--- config.mk ---
export PLATFORM = ihp-sg13g2
export DESIGN_NAME = ex_stage
export DESIGN_NICKNAME = d
export VERILOG_FILES = /design/src/rtl/ex_stage_pkg.sv /design/src/rtl/ex_stage_alu.sv /design/src/rtl/ex_stage.sv
export SDC_FILE = /design/constraint.sdc
export NUM_CORES = 1
export LEC_CHECK = 0
export BUFFER_PORTS_ARGS = -buffer_cell sg13g2_buf_2
export CAP_MARGIN = 5
export CORE_MARGIN = 25
export CORE_UTILIZATION = 40
export CTS_CLUSTER_SIZE = 7
export DETAILED_ROUTE_END_ITERATION = 10
export GPL_TIMING_DRIVEN = 0
export SETUP_SLACK_MARGIN = 0.1
export SYNTH_ARGS = -nofsm -noshare
export SYNTH_HDL_FRONTEND = slang
export SYNTH_SLANG_ARGS = --single-unit
--- constraint.sdc ---
create_clock -name clk -period 3.5 [get_ports clk]
set_input_delay 0.7 -clock clk [delete_from_list [all_inputs] [get_ports clk]]
set_output_delay 0.7 -clock clk [all_outputs]
set_load 0.005 [all_outputs]
--- src/rtl/ex_stage_pkg.sv ---
// Shared constants and types for the Y86 execute stage: instruction codes, ALU
// and condition function codes, register IDs and the E->M pipeline payload.
package ex_stage_pkg;

  localparam int unsigned DATA_W = 32;
  localparam int unsigned CC_W   = 3;

  localparam logic [3:0] IHALT   = 4'h0;
  localparam logic [3:0] INOP    = 4'h1;
  localparam logic [3:0] IRRMOVL = 4'h2;
  localparam logic [3:0] IIRMOVL = 4'h3;
  localparam logic [3:0] IRMMOVL = 4'h4;
  localparam logic [3:0] IMRMOVL = 4'h5;
  localparam logic [3:0] IOPL    = 4'h6;
  localparam logic [3:0] IJXX    = 4'h7;
  localparam logic [3:0] ICALL   = 4'h8;
  localparam logic [3:0] IRET    = 4'h9;
  localparam logic [3:0] IPUSHL  = 4'hA;
  localparam logic [3:0] IPOPL   = 4'hB;

  typedef enum logic [1:0] {
    ALUADD = 2'd0,
    ALUSUB = 2'd1,
    ALUAND = 2'd2,
    ALUXOR = 2'd3
  } alu_fun_e;

  localparam logic [3:0] C_YES = 4'h0;
  localparam logic [3:0] C_LE  = 4'h1;
  localparam logic [3:0] C_L   = 4'h2;
  localparam logic [3:0] C_E   = 4'h3;
  localparam logic [3:0] C_NE  = 4'h4;
  localparam logic [3:0] C_GE  = 4'h5;
  localparam logic [3:0] C_G   = 4'h6;

  localparam logic [3:0] RNONE = 4'hF;

  // cc_o packing is {ZF,SF,OF}
  localparam int unsigned CC_ZF = 2;
  localparam int unsigned CC_SF = 1;
  localparam int unsigned CC_OF = 0;
  localparam logic [CC_W-1:0] CC_RESET = 3'b100;

  localparam logic [DATA_W-1:0] STACK_DEC = ~DATA_W'(3);
  localparam logic [DATA_W-1:0] STACK_INC = DATA_W'(4);

  typedef struct packed {
    logic              valid;
    logic [3:0]        icode;
    logic              cnd;
    logic [DATA_W-1:0] val_e;
    logic [DATA_W-1:0] val_a;
    logic [3:0]        dst_e;
    logic [3:0]        dst_m;
    logic              err;
  } ex_out_t;

  localparam ex_out_t EX_NOP = '{
    valid: 1'b0, icode: INOP, cnd: 1'b0, val_e: '0, val_a: '0,
    dst_e: RNONE, dst_m: RNONE, err: 1'b0
  };

  // Evaluate a jXX/cmovXX condition against a CC snapshot; unknown codes are false.
  function automatic logic cond_eval(input logic [3:0] ifun, input logic [CC_W-1:0] cc);
    logic zf, sf, of;
    zf = cc[CC_ZF];
    sf = cc[CC_SF];
    of = cc[CC_OF];
    case (ifun)
      C_YES:   cond_eval = 1'b1;
      C_LE:    cond_eval = (sf ^ of) | zf;
      C_L:     cond_eval = sf ^ of;
      C_E:     cond_eval = zf;
      C_NE:    cond_eval = ~zf;
      C_GE:    cond_eval = ~(sf ^ of);
      C_G:     cond_eval = ~(sf ^ of) & ~zf;
      default: cond_eval = 1'b0;
    endcase
  endfunction

endpackage

--- src/rtl/ex_stage_alu.sv ---
// Combinational Y86 ALU: val_e = alu_b <op> alu_a, plus the flags the CC would take.
module ex_alu
  import ex_stage_pkg::*;
(
  input  logic [DATA_W-1:0] alu_a,
  input  logic [DATA_W-1:0] alu_b,
  input  alu_fun_e          alu_fun,
  output logic [DATA_W-1:0] val_e,
  output logic              zf,
  output logic              sf,
  output logic              of
);

  localparam int unsigned MSB = DATA_W - 1;

  always_comb begin
    val_e = '0;
    of    = 1'b0;
    case (alu_fun)
      ALUADD: begin
        val_e = alu_b + alu_a;
        of    = (alu_a[MSB] == alu_b[MSB]) && (val_e[MSB] != alu_a[MSB]);
      end
      ALUSUB: begin
        val_e = alu_b - alu_a;
        of    = (alu_b[MSB] != alu_a[MSB]) && (val_e[MSB] != alu_b[MSB]);
      end
      ALUAND: val_e = alu_b & alu_a;
      ALUXOR: val_e = alu_b ^ alu_a;
      default: val_e = '0;
    endcase
    zf = (val_e == '0);
    sf = val_e[MSB];
  end

endmodule

--- src/rtl/ex_stage.sv ---
// Y86 execute stage: operand muxing, ALU, condition codes, Cnd evaluation and
// the registered E->M boundary with bubble/stall control.
module ex_stage
  import ex_stage_pkg::*;
(
  input  logic              clk,
  input  logic              rst,
  input  logic              id_valid,
  input  logic [3:0]        id_icode,
  input  logic [3:0]        id_ifun,
  input  logic [DATA_W-1:0] id_valA,
  input  logic [DATA_W-1:0] id_valB,
  input  logic [DATA_W-1:0] id_valC,
  input  logic [DATA_W-1:0] id_valP,
  input  logic [3:0]        id_dstE,
  input  logic [3:0]        id_dstM,
  input  logic              stall,
  input  logic              bubble,
  input  logic              cc_hold,
  output logic              ex_valid,
  output logic [3:0]        ex_icode,
  output logic              ex_cnd,
  output logic [DATA_W-1:0] ex_valE,
  output logic [DATA_W-1:0] ex_valA,
  output logic [3:0]        ex_dstE,
  output logic [3:0]        ex_dstM,
  output logic              ex_err,
  output logic [CC_W-1:0]   cc_o
);

  logic [DATA_W-1:0] alu_a, alu_b, alu_val_e;
  alu_fun_e          alu_fun;
  logic              alu_zf, alu_sf, alu_of;

  logic    op_ok, op_bad, is_cond, cond_bad, cnd_c, load;
  ex_out_t calc;
  ex_out_t out_d, out_q;
  logic [CC_W-1:0] cc_d, cc_q;

  // Operand selection; unlisted icodes leave both operands zero so val_e is zero.
  always_comb begin
    alu_a   = '0;
    alu_b   = '0;
    alu_fun = ALUADD;
    case (id_icode)
      IRRMOVL: alu_a = id_valA;
      IIRMOVL: alu_a = id_valC;
      IRMMOVL, IMRMOVL: begin
        alu_a = id_valC;
        alu_b = id_valB;
      end
      IOPL: begin
        alu_a   = id_valA;
        alu_b   = id_valB;
        alu_fun = alu_fun_e'(id_ifun[1:0]);
      end
      ICALL, IPUSHL: begin
        alu_a = STACK_DEC;
        alu_b = id_valB;
      end
      IRET, IPOPL: begin
        alu_a = STACK_INC;
        alu_b = id_valB;
      end
      default: ;
    endcase
  end

  ex_alu u_alu (
    .alu_a   (alu_a),
    .alu_b   (alu_b),
    .alu_fun (alu_fun),
    .val_e   (alu_val_e),
    .zf      (alu_zf),
    .sf      (alu_sf),
    .of      (alu_of)
  );

  // Cnd uses the CC held before this edge, so back-to-back OPs chain naturally.
  always_comb begin
    op_ok    = (id_ifun <= 4'd3);
    op_bad   = (id_icode == IOPL) && !op_ok;
    is_cond  = (id_icode == IRRMOVL) || (id_icode == IJXX);
    cond_bad = is_cond && (id_ifun > C_G);
    cnd_c    = is_cond && !cond_bad && cond_eval(id_ifun, cc_q);
    load     = !bubble && !stall;

    calc       = EX_NOP;
    calc.valid = 1'b1;
    calc.icode = id_icode;
    calc.cnd   = cnd_c;
    calc.val_e = op_bad ? '0 : alu_val_e;
    calc.val_a = id_valA;
    calc.dst_e = ((id_icode == IRRMOVL) && !cnd_c) ? RNONE : id_dstE;
    calc.dst_m = id_dstM;
    calc.err   = op_bad || cond_bad;
  end

  // Next-state: bubble > stall > load; an invalid decode slot loads a nop.
  always_comb begin
    out_d = out_q;
    cc_d  = cc_q;
    if (bubble) begin
      out_d = EX_NOP;
    end else if (!stall) begin
      out_d = id_valid ? calc : EX_NOP;
    end
    if (load && id_valid && (id_icode == IOPL) && op_ok && !cc_hold) begin
      cc_d = {alu_zf, alu_sf, alu_of};
    end
  end

  always_ff @(posedge clk or negedge rst) begin
    if (!rst) begin
      out_q <= EX_NOP;
      cc_q  <= CC_RESET;
    end else begin
      out_q <= out_d;
      cc_q  <= cc_d;
    end
  end

  assign ex_valid = out_q.valid;
  assign ex_icode = out_q.icode;
  assign ex_cnd   = out_q.cnd;
  assign ex_valE  = out_q.val_e;
  assign ex_valA  = out_q.val_a;
  assign ex_dstE  = out_q.dst_e;
  assign ex_dstM  = out_q.dst_m;
  assign ex_err   = out_q.err;
  assign cc_o     = cc_q;

  // valP is forwarded by the pipeline around this stage and is not used here.
  logic unused_valp;
  assign unused_valp = ^id_valP;

endmodule

== Yosys cells after proc, flatten, opt, wreduce, memory -nomap -nowiden ==
Cells that the tools add are included.

* Flip-flop bits (word level): 82
* Bits of input ports: 150
* Output and inout bits: 82
* Logic and storage cells: 83

* $add $sub $neg: 2
* Order comparisons: 2
* Equal/unequal tests: 24
* Muxes and demuxes: 11
* Bitwise operators: 7
* Reduce and logical (&&, ||, !) cells: 28

{| class="wikitable"
|+ Operator list
! kind !! number
|-
| 32-bit case mux with 4 select lines || 2
|-
| 79-bit two-way mux || 3
|-
| 32-bit two-way mux || 2
|-
| 32-bit adder || 1
|-
| 32-bit bitwise AND || 1
|-
| 32-bit zero test || 1
|-
| 32-bit subtractor || 1
|-
| 32-bit bitwise XOR || 1
|-
| 4-bit by 3-bit equality test with 1-bit output, second input constant || 7
|-
| 4-bit by 2-bit equality test with 1-bit output, second input constant || 4
|-
| 4-bit equality test, second input constant || 4
|-
| 1-bit logical AND || 12
|-
| 1-bit case mux with 7 select lines || 1
|-
| 7-bit OR reduction || 1
|-
| 1-bit zero test || 6
|-
| 2-bit OR reduction || 3
|-
| 2-bit equality test, second input constant || 2
|-
| 4-bit by 1-bit equality test with 1-bit output, second input constant || 1
|-
| 4-bit by 3-bit > comparator with 1-bit output, second input constant || 1
|-
| 4-bit by 2-bit less-or-equal comparator with 1-bit output, second input constant || 1
|-
| 4-bit zero test || 1
|-
| 4-bit two-way mux || 1
|-
| 1-bit inequality test || 3
|-
| 3-bit OR reduction || 1
|-
| other kinds (11) || 13
|}

== Depth between registers and ports, before layout ==
Gate-level depths: netlist of run 1.

* Depth in word-level cells: 12
* Depth in mapped cells: 26
* Gate-level depth less buffers: 17

== By module ==
From an unflattened synthesis of run 1, not the netlist that was laid out.

* Cell total of the unflattened synthesis: 1,328
* Area total of the unflattened synthesis: 16,008.0 um2

{| class="wikitable"
|+ Modules (own cells, without submodules)
! module !! times used !! cells an instance !! area an instance (um2) !! sequential area each (um2)
|-
| ex_alu || 1 || 897 || 8,584.9 || 0.0
|-
| ex_stage || 1 || 431 || 7,423.1 || 4,017.1
|}

== Least setup slack after synthesis of run 1 ==
No wires, ideal clock.

* Path type: input-to-reg
* Start point: input id_icode[2]
* End point: register cc_q[2] (netlist: cc_o[2])
* Library setup time: 133 ps
* Arrival: 3,387 ps
* Data required time: 3,367 ps
* Slack: -20 ps
* Stages: 24
* Path through: buf_16 xor2_1 and2_2 buf_16 and2_2 buf_8 a221oi_1 buf_4 nand2b_2 buf_8 a21o_2 a221oi_1 buf_4 a21oi_2 or4_1 nand3b_1 a221oi_1 o21ai_1 buf_4 a21o_1 nand4_1 nor4_2 and4_1 a22oi_1

* Word-level cells in the longest chain between the ends: 6

{| class="wikitable"
|+ RTL lines
! element !! RTL line !! RTL
|-
| start, declared || ex_stage.sv:9 || <nowiki>input logic [3:0] id_icode,</nowiki>
|-
| 4-bit by 3-bit equality test with 1-bit output (tied with other cells) || ex_stage.sv:45 || <nowiki>case (id_icode)</nowiki>
|-
| 3-bit OR reduction (no line) (tied with other cells) || -- ||
|-
| 32-bit case mux with 4 select lines or 32-bit two-way mux (tied branches) || ex_stage.sv:45 ||
|-
| 32-bit subtractor (tied with other cells) || ex_stage_alu.sv:25 || <nowiki>val_e = alu_b - alu_a;</nowiki>
|-
| 32-bit case mux with 4 select lines || ex_stage_alu.sv:19 || <nowiki>case (alu_fun)</nowiki>
|-
| 32-bit zero test || ex_stage_alu.sv:32 || <nowiki>zf = (val_e == '0);</nowiki>
|-
| end signal, assigned || ex_stage.sv:116 || <nowiki>cc_q <= CC_RESET;</nowiki>
|-
| end signal, assigned || ex_stage.sv:119 || <nowiki>cc_q <= cc_d;</nowiki>
|-
| end, declared || ex_stage.sv:38 || <nowiki>logic [CC_W-1:0] cc_d, cc_q;</nowiki>
|}

Several ways; a longest one is shown, not always the timed one.
A chain may end at the register's enable or synchronous reset.

== Worst setup path after layout of run 1 ==
Ends and elaborated chain as after synthesis.

==> results of run 1 <==
[routing by layer]
metal	vias to the layer above	wire length (microns)
Metal4	71	11000
Metal3	1303	35800
Metal2	7286	33500
Metal5	-	636
Metal1	7164	-
[worst reg2reg max path, delay by kind of cell (launching register included)]
family	cells	stage delay (ns)
compound gates	5	0.47
flops	1	0.21
simple gates	2	0.20
xor+xnor	1	0.14
buf+inv	1	0.12
[state kept, by name, summed over array words and instances, names as in the netlist, 3 cells and up]
name      count
ex_dstM       4
cc_o          3
ex_valA      32
ex_dstE       4
ex_valE      32
ex_icode      4
[power by group through the flow]
stage	sequential [mW]	combinational, mW	clock [mW]
after floorplan	1.34	0.770	0
after global placement	1.34	1.11	0
after detailed placement	1.34	1.17	0
after CTS	1.33	1.37	1.07
after global routing	1.33	1.58	1.11
final	1.33	1.49	1.06
[cells by family after synthesis]
family | synth area share [%]
buffers and inverters | 14.5
and+or+nand+nor | 31.1
muxes | 1.09
xor gates and xnor gates | 3.64
DFF | 20.1
AOI/OAI and AO/OA | 29.6
[worst min path at each step]
stage | startpoint | to | slack (ns) | cells past startpoint
finish | ex_valE[14] | ex_valE[14] | 0.28 | 2
floorplan | ex_dstE[0] | ex_dstE[0] | 0.26 | 2
CTS | ex_valE[14] | ex_valE[14] | 0.29 | 2
global route | ex_valE[14] | ex_valE[14] | 0.30 | 2
detailed placement | ex_valE[6] | ex_valE[6] | 0.28 | 2
global placement | ex_valE[0] | ex_valE[0] | 0.27 | 2
[cells in the mapped netlist (18+ instances only)]
cell type  count
nand3b_1      24
dfrbpq_1      82
buf_1        138
nand2b_1      25
nand2_1      184
buf_8         18
nor4_1        26
a221oi_1      66
nor2b_1       21
buf_4         29
inv_1         89
a22oi_1       91
a21oi_1      139
buf_2         46
nor3_1        46
xnor2_1       38
nor2_1       128
a21o_1        80
or2_1         21
nand4_1       36
o21ai_1      162
and2_1        53
nand3_1       68
[area by class of cell]
class	instances	area, sq um	area share [%]
Buffer	234	2550	9.69
Clock inverter	14	76.2	0.290
Clock buffer	17	749	2.85
Multi-Input combinational cell	1306	13400	50.8
Timing Repair Buffer	522	5050	19.2
Sequential cell	82	4020	15.3
Inverter	89	486	1.85
[timing repair]
action                                  CTS  global route
cloned                                    0             0
setup buffers                           226            19
pin swaps                                93            53
resized for setup                       182            44
endpoints found under the setup margin   31            27
==> results.txt, run 1 <==
Core box area = 48800 sq um
Clock tree buffer depth = 2
Setup Viol. Count Final = 23
Vert. Die Dim = 273 microns
CTS tree = done
Power Dens Cells = 147 nW/um^2
Main flop type after synthesis = dfrbpq_1
Max Freq = 218 MHz
Post-layout util = 53.8%
Largest net degree at the start of global routing = 17
Critical Path End = cc_o[2]
Max-slew headroom = 85.3%
Dpl cell area = 22300 sq um
GR Overflow Total = 0
Final worst setup slack = -1.09 ns
CTS Buf Count = 17
Layout Nets = 2402
Antenna Diode Count = 0
Tap cells = 0
RR Endpoint = ex_dstE[3]
Setup crit start = id_icode[2]
WL/cell = 35.8 microns
Post-detail-place hpwl = 62400 microns
Placer Congestion = 0.570
First-pass GRT wire length = 115000 microns
Area grow syn2layout = 31.8%
Sequential share of power = 34.3%
Pre-antenna DRT Iters = 5
Critical Path End Type = register
Clock-pin slew on the worst setup and hold paths = 0.03 ns
Finished Layout Cells = 2264
Syn nets = 1861
Metal2 Use GR = 31.6%
R2R Path Start = cc_o[1]
Synth Instances = 1711
Most frequent cells in the layout = buf_1, buf_2, nand2_1, o21ai_1, nor2_1
Synth Warn # = 1
Top-area cell type share of the netlist area = 20.1%
CP delay by family, top = simple AND/OR/NAND/NOR gates
Area leader, netlist = dfrbpq_1
Status = finished with violations
DR vias = 15.8k
Final instance area = 26300 sq um
Top cells by area, synth = dfrbpq_1, o21ai_1, nand2_1, a21oi_1, a21o_1
Setup TNS = -12.38 ns
Worst path buffer plus inverter count = 20
Part of the power in combinational logic = 38.4%
Die footprint = 74700 sq um
Req. time, crit path = 3.67 ns
Mapped Avg Cell Area = 11.7 sq um
WL final = 81000 microns
Yosys reg bits = 82
Layout filler cell count = 2896
Grt Metal3 use = 22.1%
Post-layout min period = 4.59 ns
P_int = 2.65 mW
CP max stage delay = 0.26 ns
Hold slack final = 0.282 ns
Final Total Pwr = 3.87 mW
Sw Ratio = 31.5%
Vias in the first global route = 14.6k
Worst Path Max Fanout = 6
Die X = 273 microns
DR vias/cell = 6.99
Residual DRC = 0
Pleak = 1570 nW
# clock sinks = 82
Core Rows = 58
Sw Pwr = 1.22 mW
Ports = 232
RSZ-0062 raised after global routing = true
Worst Max-Slew Pin Slew = 0.368 ns
Leading cell type in the layout, fill and taps excluded = buf_1
Top Usage Layer GRT = Metal2
Register area share after synthesis = 20.1%
Hold Vio Cnt, Final = 0
Root buffer cell = buf_8
Starting DRT DRC Count = 1710
Final worst-path cycle share = 131%
Share of layout cells above drive strength 1 = 20.7%
Clk Latency, worst-skew pair = 0.31 ns
Final setup skew = 0.0135 ns
Reported max-cap violation count = 0
Placed Cells = 1988
Metal4 Track Usage GR = 3.02%
Initial Utilization = 40.8%
Failing checks = max-fanout violations, negative setup slack
Mapped cell area = 19900 sq um
Maximum vdd drop = 0.00431 V
Gr usage total = 13.9%
Pins over their slew limit = 0
HP Class = register to register
Startpoint type of the worst setup path = primary input
I/O Buffers = 164
Number of antenna violations at the first check in global routing = 0
CTS H-tree depth = 4
Crit path depth = 37
Critical path data arrival time = 4.76 ns
Post-synth cell types = 39
Max-fanout violation count = 1
Setup slack, reg-to-reg = 2.23 ns
Final ANT Viol Nets = 0
Most used cell, CP = buf_2
Post-CTS Hold Buffers = 0
Clock power frac = 27.4%
Worst R2R Path Depth = 9
Worst path slowest cell = nor4_2
Critical path type = primary input to register
Post-place setup slack = -2.53 ns
(Power assumes the default switching activity.)
==> inputs of run 2 (changes only) <==
==> constraint.sdc (replaced) <==
create_clock -name clk -period 4.1 [get_ports clk]
set_input_delay 0.82 -clock clk [delete_from_list [all_inputs] [get_ports clk]]
set_output_delay 0.82 -clock clk [all_outputs]
set_load 0.005 [all_outputs]
==> results.txt, run 2 (synthesis gave the netlist of run 1 again) <==
Clock-pin slew on the worst setup and hold paths = 0.03 ns (about the same)
CP delay by family, top = simple AND/OR/NAND/NOR gates
Layout filler cell count = 2916 (+0.69%)
Core box area = 48800 sq um (unchanged)
Max Freq = 228 MHz
Most used cell, CP = buf_2
Maximum vdd drop = 0.00305 V (-29%)
DR vias = 15.5k (-2.3%)
Critical Path End Type = register
Startpoint type of the worst setup path = primary input
Initial Utilization = 40.8% (unchanged)
Core Rows = 58 (unchanged)
Layout Nets = 2336 (-2.7%)
Most frequent cells in the layout = buf_1, buf_2, nand2_1, o21ai_1, nor2_1
Final worst setup slack = -0.281 ns (+0.811 ns)
HP Class = register to register
Max-slew headroom = 82.3% (-3.0 points)
First-pass GRT wire length = 112000 microns (-2.4%)
Post-layout util = 53.3% (-0.50 points)
WL/cell = 36.3 microns (+1.5%)
Worst path slowest cell = nand4_1
Pins over their slew limit = 0 (unchanged)
I/O Buffers = 164 (unchanged)
Reported max-cap violation count = 0 (unchanged)
Die footprint = 74700 sq um (unchanged)
Failing checks = max-fanout violations, negative setup slack
Post-CTS Hold Buffers = 0 (unchanged)
Finished Layout Cells = 2198 (-2.9%)
Die X = 273 microns (unchanged)
Final worst-path cycle share = 107%
Gr usage total = 13.5% (-0.42 points)
Final instance area = 26000 sq um (-0.93%)
Critical path data arrival time = 4.55 ns (-0.21 ns)
Critical path type = primary input to register
RSZ-0062 raised after global routing = true
Placer Congestion = 0.562 (-1.5%)
Crit path depth = 31 (-16%)
Ports = 232 (unchanged)
DR vias/cell = 7.04 (+0.65%)
Worst Hold Depth = 2 (unchanged)
Worst path buffer plus inverter count = 15 (-25%)
Dpl cell area = 22200 sq um (about the same)
Worst R2R Path Depth = 9 (unchanged)
Pre-antenna DRT Iters = 5 (unchanged)
CTS Buf Count = 17 (unchanged)
Hold Vio Cnt, Final = 0 (unchanged)
Clock tree buffer depth = 2 (unchanged)
Vert. Die Dim = 273 microns (unchanged)
Req. time, crit path = 4.27 ns (+0.60 ns)
Worst Max-Slew Pin Slew = 0.444 ns (+0.0759 ns)
Power Dens Cells = 126 nW/um^2 (-14%)
Post-place setup slack = -2.30 ns (+0.224 ns)
Largest net degree at the start of global routing = 17 (unchanged)
CTS H-tree depth = 4 (unchanged)
Number of antenna violations at the first check in global routing = 1 (+1)
Worst Path Max Fanout = 7 (+1)
WL final = 79800 microns (-1.5%)
Final Total Pwr = 3.28 mW (-15%)
Pleak = 1590 nW (+1.1%)
Share of layout cells above drive strength 1 = 20.8% (+0.12 points)
Residual DRC = 0 (unchanged)
GR Overflow Total = 0 (unchanged)
Leading cell type in the layout, fill and taps excluded = buf_1
Clk Latency, worst-skew pair = 0.31 ns (about the same)
Vias in the first global route = 14.3k (-2.2%)
Status = finished with violations
Final ANT Viol Nets = 0 (unchanged)
Max-fanout violation count = 1 (unchanged)
CTS tree = done
Starting DRT DRC Count = 1561 (-8.7%)
Placed Cells = 1988 (unchanged)
Final setup skew = 0.0154 ns (+0.00189 ns)
Post-detail-place hpwl = 62500 microns (about the same)
Area grow syn2layout = 30.6%
# clock sinks = 82 (unchanged)
Post-layout min period = 4.38 ns
CP max stage delay = 0.24 ns (-0.02 ns)
Root buffer cell = buf_8
Tap cells = 0 (unchanged)
Antenna Diode Count = 0 (unchanged)
Setup Viol. Count Final = 3 (-87%)
==> run 2: final cells by class <==
class                      count  area [sq um]  area share, %
sequential                    82          4020           15.4
clock buffer                  17           749           2.88
buffer                       234          2690           10.3
inverter                      89           490           1.88
clock inverter                14          76.2          0.293
timing repair buffer         456          4710           18.1
multi-input combinational   1306         13300           51.1
==> run 2: metal layers <==
metal / GRT usage [%] / part of all wire [%] / wire [microns]
Metal2: 31.5 / 42 / 33600
Metal3: 21.3 / 44 / 34900
Metal4: 2.28 / 14 / 10800
Metal5: 0.0372 / 0.68 / 541
==> run 2: what timing repair did <==
action                                  4_1_cts  5_1_grt
setup buffers                               130       49
pin swaps                                    66       68
resized for setup                           167       78
endpoints found under the setup margin       29        9
==> run 2: worst reg2reg max path, delay by kind of cell (launching register included) <==
kind | cells | stage delay (ns)
buffers and inverters | 1 | 0.13
DFF | 1 | 0.20
AOI/OAI and AO/OA | 5 | 0.50
xor gates and xnor gates | 1 | 0.14
and+or+nand+nor | 2 | 0.21
==> run 2: worst paths after layout <==
| check | endpoint | slack [ns] | startpoint |
|---|---|---|---|
| worst max-delay path | cc_o[2] | -0.28 | id_icode[1] |
| worst min-delay path | ex_valE[6] | 0.28 | ex_valE[6] |
| worst max register to register | ex_dstE[3] | 2.81 | cc_o[1] |
| worst min register to register | ex_valE[6] | 0.28 | ex_valE[6] |
| max in group asynchronous | ex_valA[23] | 2.34 | rst |
| min in group asynchronous | ex_valE[21] | 1.15 | rst |
==> run 2: power by group <==
part           total, mW  internal (mW)  switching (mW)
Clock              0.898          0.595           0.302
Combinational       1.25          0.541           0.710
Sequential          1.13           1.12          0.0114
Total               3.28           2.26            1.02
==> run 2: through the flow <==
step / setup TNS (ns) / hold slack, ns
2_1_floorplan: 0 / 0.263
3_3_place_gp: -1.21 / 0.271
3_5_place_dp: -35.32 / 0.277
4_1_cts: 0 / 0.286
5_1_grt: -1.49 / 0.297
6_report: -0.593 / 0.284
==> inputs of run 3 (changes only) <==
--- a/config.mk
+++ b/config.mk
@@ -8,11 +8,13 @@
 export BUFFER_PORTS_ARGS = -buffer_cell sg13g2_buf_2
 export CAP_MARGIN = 5
 export CORE_MARGIN = 25
-export CORE_UTILIZATION = 40
+export CORE_UTILIZATION = 45
 export CTS_CLUSTER_SIZE = 7
 export DETAILED_ROUTE_END_ITERATION = 10
 export GPL_TIMING_DRIVEN = 0
+export PLACE_DENSITY = 0.68
 export SETUP_SLACK_MARGIN = 0.1
+export SLEW_MARGIN = 15
 export SYNTH_ARGS = -nofsm -noshare
 export SYNTH_HDL_FRONTEND = slang
 export SYNTH_SLANG_ARGS = --single-unit
==> results.txt, run 3 (synthesis gave the netlist of run 1 again) <==
Critical path type = primary input to register
First-pass GRT wire length = 113000 microns (+1.1%)
Final worst-path cycle share = 109% (+1.9 points)
Layout Nets = 2353 (+0.73%)
Worst Hold Depth = 2 (unchanged)
Tap cells = 0 (unchanged)
Number of antenna violations at the first check in global routing = 0 (-1)
Crit path depth = 46 (+48%)
Clock power frac = 27.0% (-0.4 points)
Gr usage total = 14.7% (+1.2 points)
Residual DRC = 0 (unchanged)
Setup Viol. Count Final = 9 (+6)
Req. time, crit path = 4.26 ns (about the same)
Setup slack, reg-to-reg = 2.80 ns (about the same)
Vert. Die Dim = 261 microns (-4.7%)
Root buffer cell = buf_8
Top Usage Layer GRT = Metal2
Reported max-cap violation count = 0 (unchanged)
I/O Buffers = 164 (unchanged)
DR vias/cell = 7.08 (+0.71%)
RSZ-0062 raised after global routing = true
Antenna Diode Count = 0 (unchanged)
Share of layout cells above drive strength 1 = 20.9% (+0.16 points)
Critical path data arrival time = 4.62 ns (+0.07 ns)
Grt Metal3 use = 23.3% (+2.0 points)
Worst Path Max Fanout = 8 (+1)
Status = finished with violations
Post-place setup slack = -2.13 ns (+0.176 ns)
Clk Latency, worst-skew pair = 0.31 ns (about the same)
CTS H-tree depth = 4 (unchanged)
Max-fanout violation count = 1 (unchanged)
HP Class = register to register
Pre-antenna DRT Iters = 5 (unchanged)
Power Dens Cells = 129 nW/um^2 (+2.1%)
Hold Vio Cnt, Final = 0 (unchanged)
Pleak = 1280 nW (-20%)
Post-layout min period = 4.46 ns (+0.0786 ns)
Layout filler cell count = 2514 (-14%)
Worst path buffer plus inverter count = 41 (+26)
GR Overflow Total = 0 (unchanged)
CP delay by family, top = buffers and inverters
Max Freq = 224 MHz (-1.8%)
Final worst setup slack = -0.359 ns (-0.0786 ns)
Final Total Pwr = 3.32 mW (+1.2%)
Failing checks = max-fanout violations, negative setup slack
Placed Cells = 1989 (+0.050%)
P_int = 2.29 mW (+1.3%)
Pins over their slew limit = 0 (unchanged)
Metal3 Wirelength = 34600 microns (-0.85%)
CTS Buf Count = 17 (unchanged)
Routed wire length on Metal4 = 11200 microns (+4.0%)
Hold slack final = 0.281 ns (-0.00325 ns)
Ports = 232 (unchanged)
Worst R2R Path Depth = 9 (unchanged)
# clock sinks = 82 (unchanged)
Sw Pwr = 1.03 mW (+0.99%)
Sw Ratio = 31.1% (-0.057 points)
Largest net degree at the start of global routing = 17 (unchanged)
Core Rows = 55 (-5.2%)
Startpoint type of the worst setup path = primary input
Clock tree buffer depth = 2 (unchanged)
Final setup skew = 0.0156 ns (+0.000182 ns)
Leading cell type in the layout, fill and taps excluded = buf_1
Most frequent cells in the layout = buf_1, buf_2, nand2_1, o21ai_1, a21oi_1
CP max stage delay = 0.19 ns (-0.05 ns)
Placer Congestion = 0.593 (+5.5%)
Metal2 Use GR = 33.5% (+2.1 points)
Critical Path End Type = register
Area grow syn2layout = 29.5%
Clock-pin slew on the worst setup and hold paths = 0.03 ns (about the same)
Metal4 Track Usage GR = 3.28% (+1.0 points)
Finished Layout Cells = 2215 (+0.77%)
Most used cell, CP = buf_1
Die X = 261 microns (-4.7%)
Max-slew headroom = 82.6% (+0.35 points)
Sequential share of power = 34.1% (-0.4 points)
Maximum vdd drop = 0.00323 V (+5.9%)
Post-CTS Hold Buffers = 0 (unchanged)
Final ANT Viol Nets = 0 (unchanged)
WL/cell = 35.8 microns (-1.6%)
Vias in the first global route = 14.4k (+0.82%)
Part of the power in combinational logic = 38.9% (+0.8 points)
Core box area = 43600 sq um (-11%)
DR vias = 15.7k (+1.5%)
Post-detail-place hpwl = 61200 microns (-2.0%)
Metal2 wire length = 32800 microns (-2.3%)
Die footprint = 67900 sq um (-9.1%)
Worst path slowest cell = nor3_2
Initial Utilization = 45.7% (+4.9 points)
CTS tree = done
Starting DRT DRC Count = 1766 (+13%)
WL final = 79200 microns (-0.79%)
Worst Max-Slew Pin Slew = 0.435 ns (-0.00887 ns)
-- run 3: power by group through the flow --
stage | Combinational (mW) | Clock [mW] | Sequential [mW]
2_1_floorplan | 0.657 | 0 | 1.14
3_3_place_gp | 0.938 | 0 | 1.14
3_5_place_dp | 0.993 | 0 | 1.14
4_1_cts | 1.15 | 0.905 | 1.13
5_1_grt | 1.37 | 0.939 | 1.13
6_report | 1.29 | 0.896 | 1.13
-- run 3: final timing paths --
path	start	endpoint
min in group asynchronous	rst	ex_valA[31]
worst min-delay path	ex_valE[30]	ex_valE[30]
worst max-delay path	id_icode[0]	ex_valE[2]
max in group asynchronous	rst	cc_o[2]
worst max register to register	cc_o[1]	ex_dstE[0]
worst min register to register	ex_valE[30]	ex_valE[30]
-- run 3: stage by stage --
step	cell area [sq um]	util [%]	setup TNS (ns)
floorplan	19900	-	0
global placement	21400	49.1	-0.649
detailed placement	22300	51.0	-32.79
CTS	25100	57.6	0
global route	25800	59.2	-3.33
finish	25800	59.2	-2.02
-- run 3: area by class of cell --
| class | instances | area (sq um) | area share [%] |
|---|---|---|---|
| timing repair buffer | 473 | 4660 | 18.1 |
| buffer | 234 | 2570 | 9.95 |
| multi-input combinational | 1306 | 13300 | 51.3 |
| clock buffer | 17 | 749 | 2.90 |
| clock inverter | 14 | 76.2 | 0.295 |
| sequential | 82 | 4020 | 15.6 |
| inverter | 89 | 488 | 1.89 |
-- run 3: timing repair --
action | in CTS | in global routing
setup buffers | 156 | 39
pin swaps | 73 | 43
cloned | 0 | 0
endpoints found under the setup margin | 28 | 12
resized for setup | 159 | 72
-- run 3: layer usage --
| layer | part of all wire, % | up-vias |
|---|---|---|
| Metal5 | 0.70 | - |
| Metal4 | 14 | 85 |
| Metal3 | 44 | 1269 |
| Metal2 | 41 | 7273 |
| Metal1 | - | 7066 |
-- run 3: worst reg2reg max path: cells and delay by family (launching register included) --
family	cells	stage delay, ns
AO/OA/AOI/OAI	5	0.47
AND/OR/NAND/NOR	2	0.22
flip-flops	1	0.21
XOR/XNOR	1	0.16
buffers and inverters	1	0.12
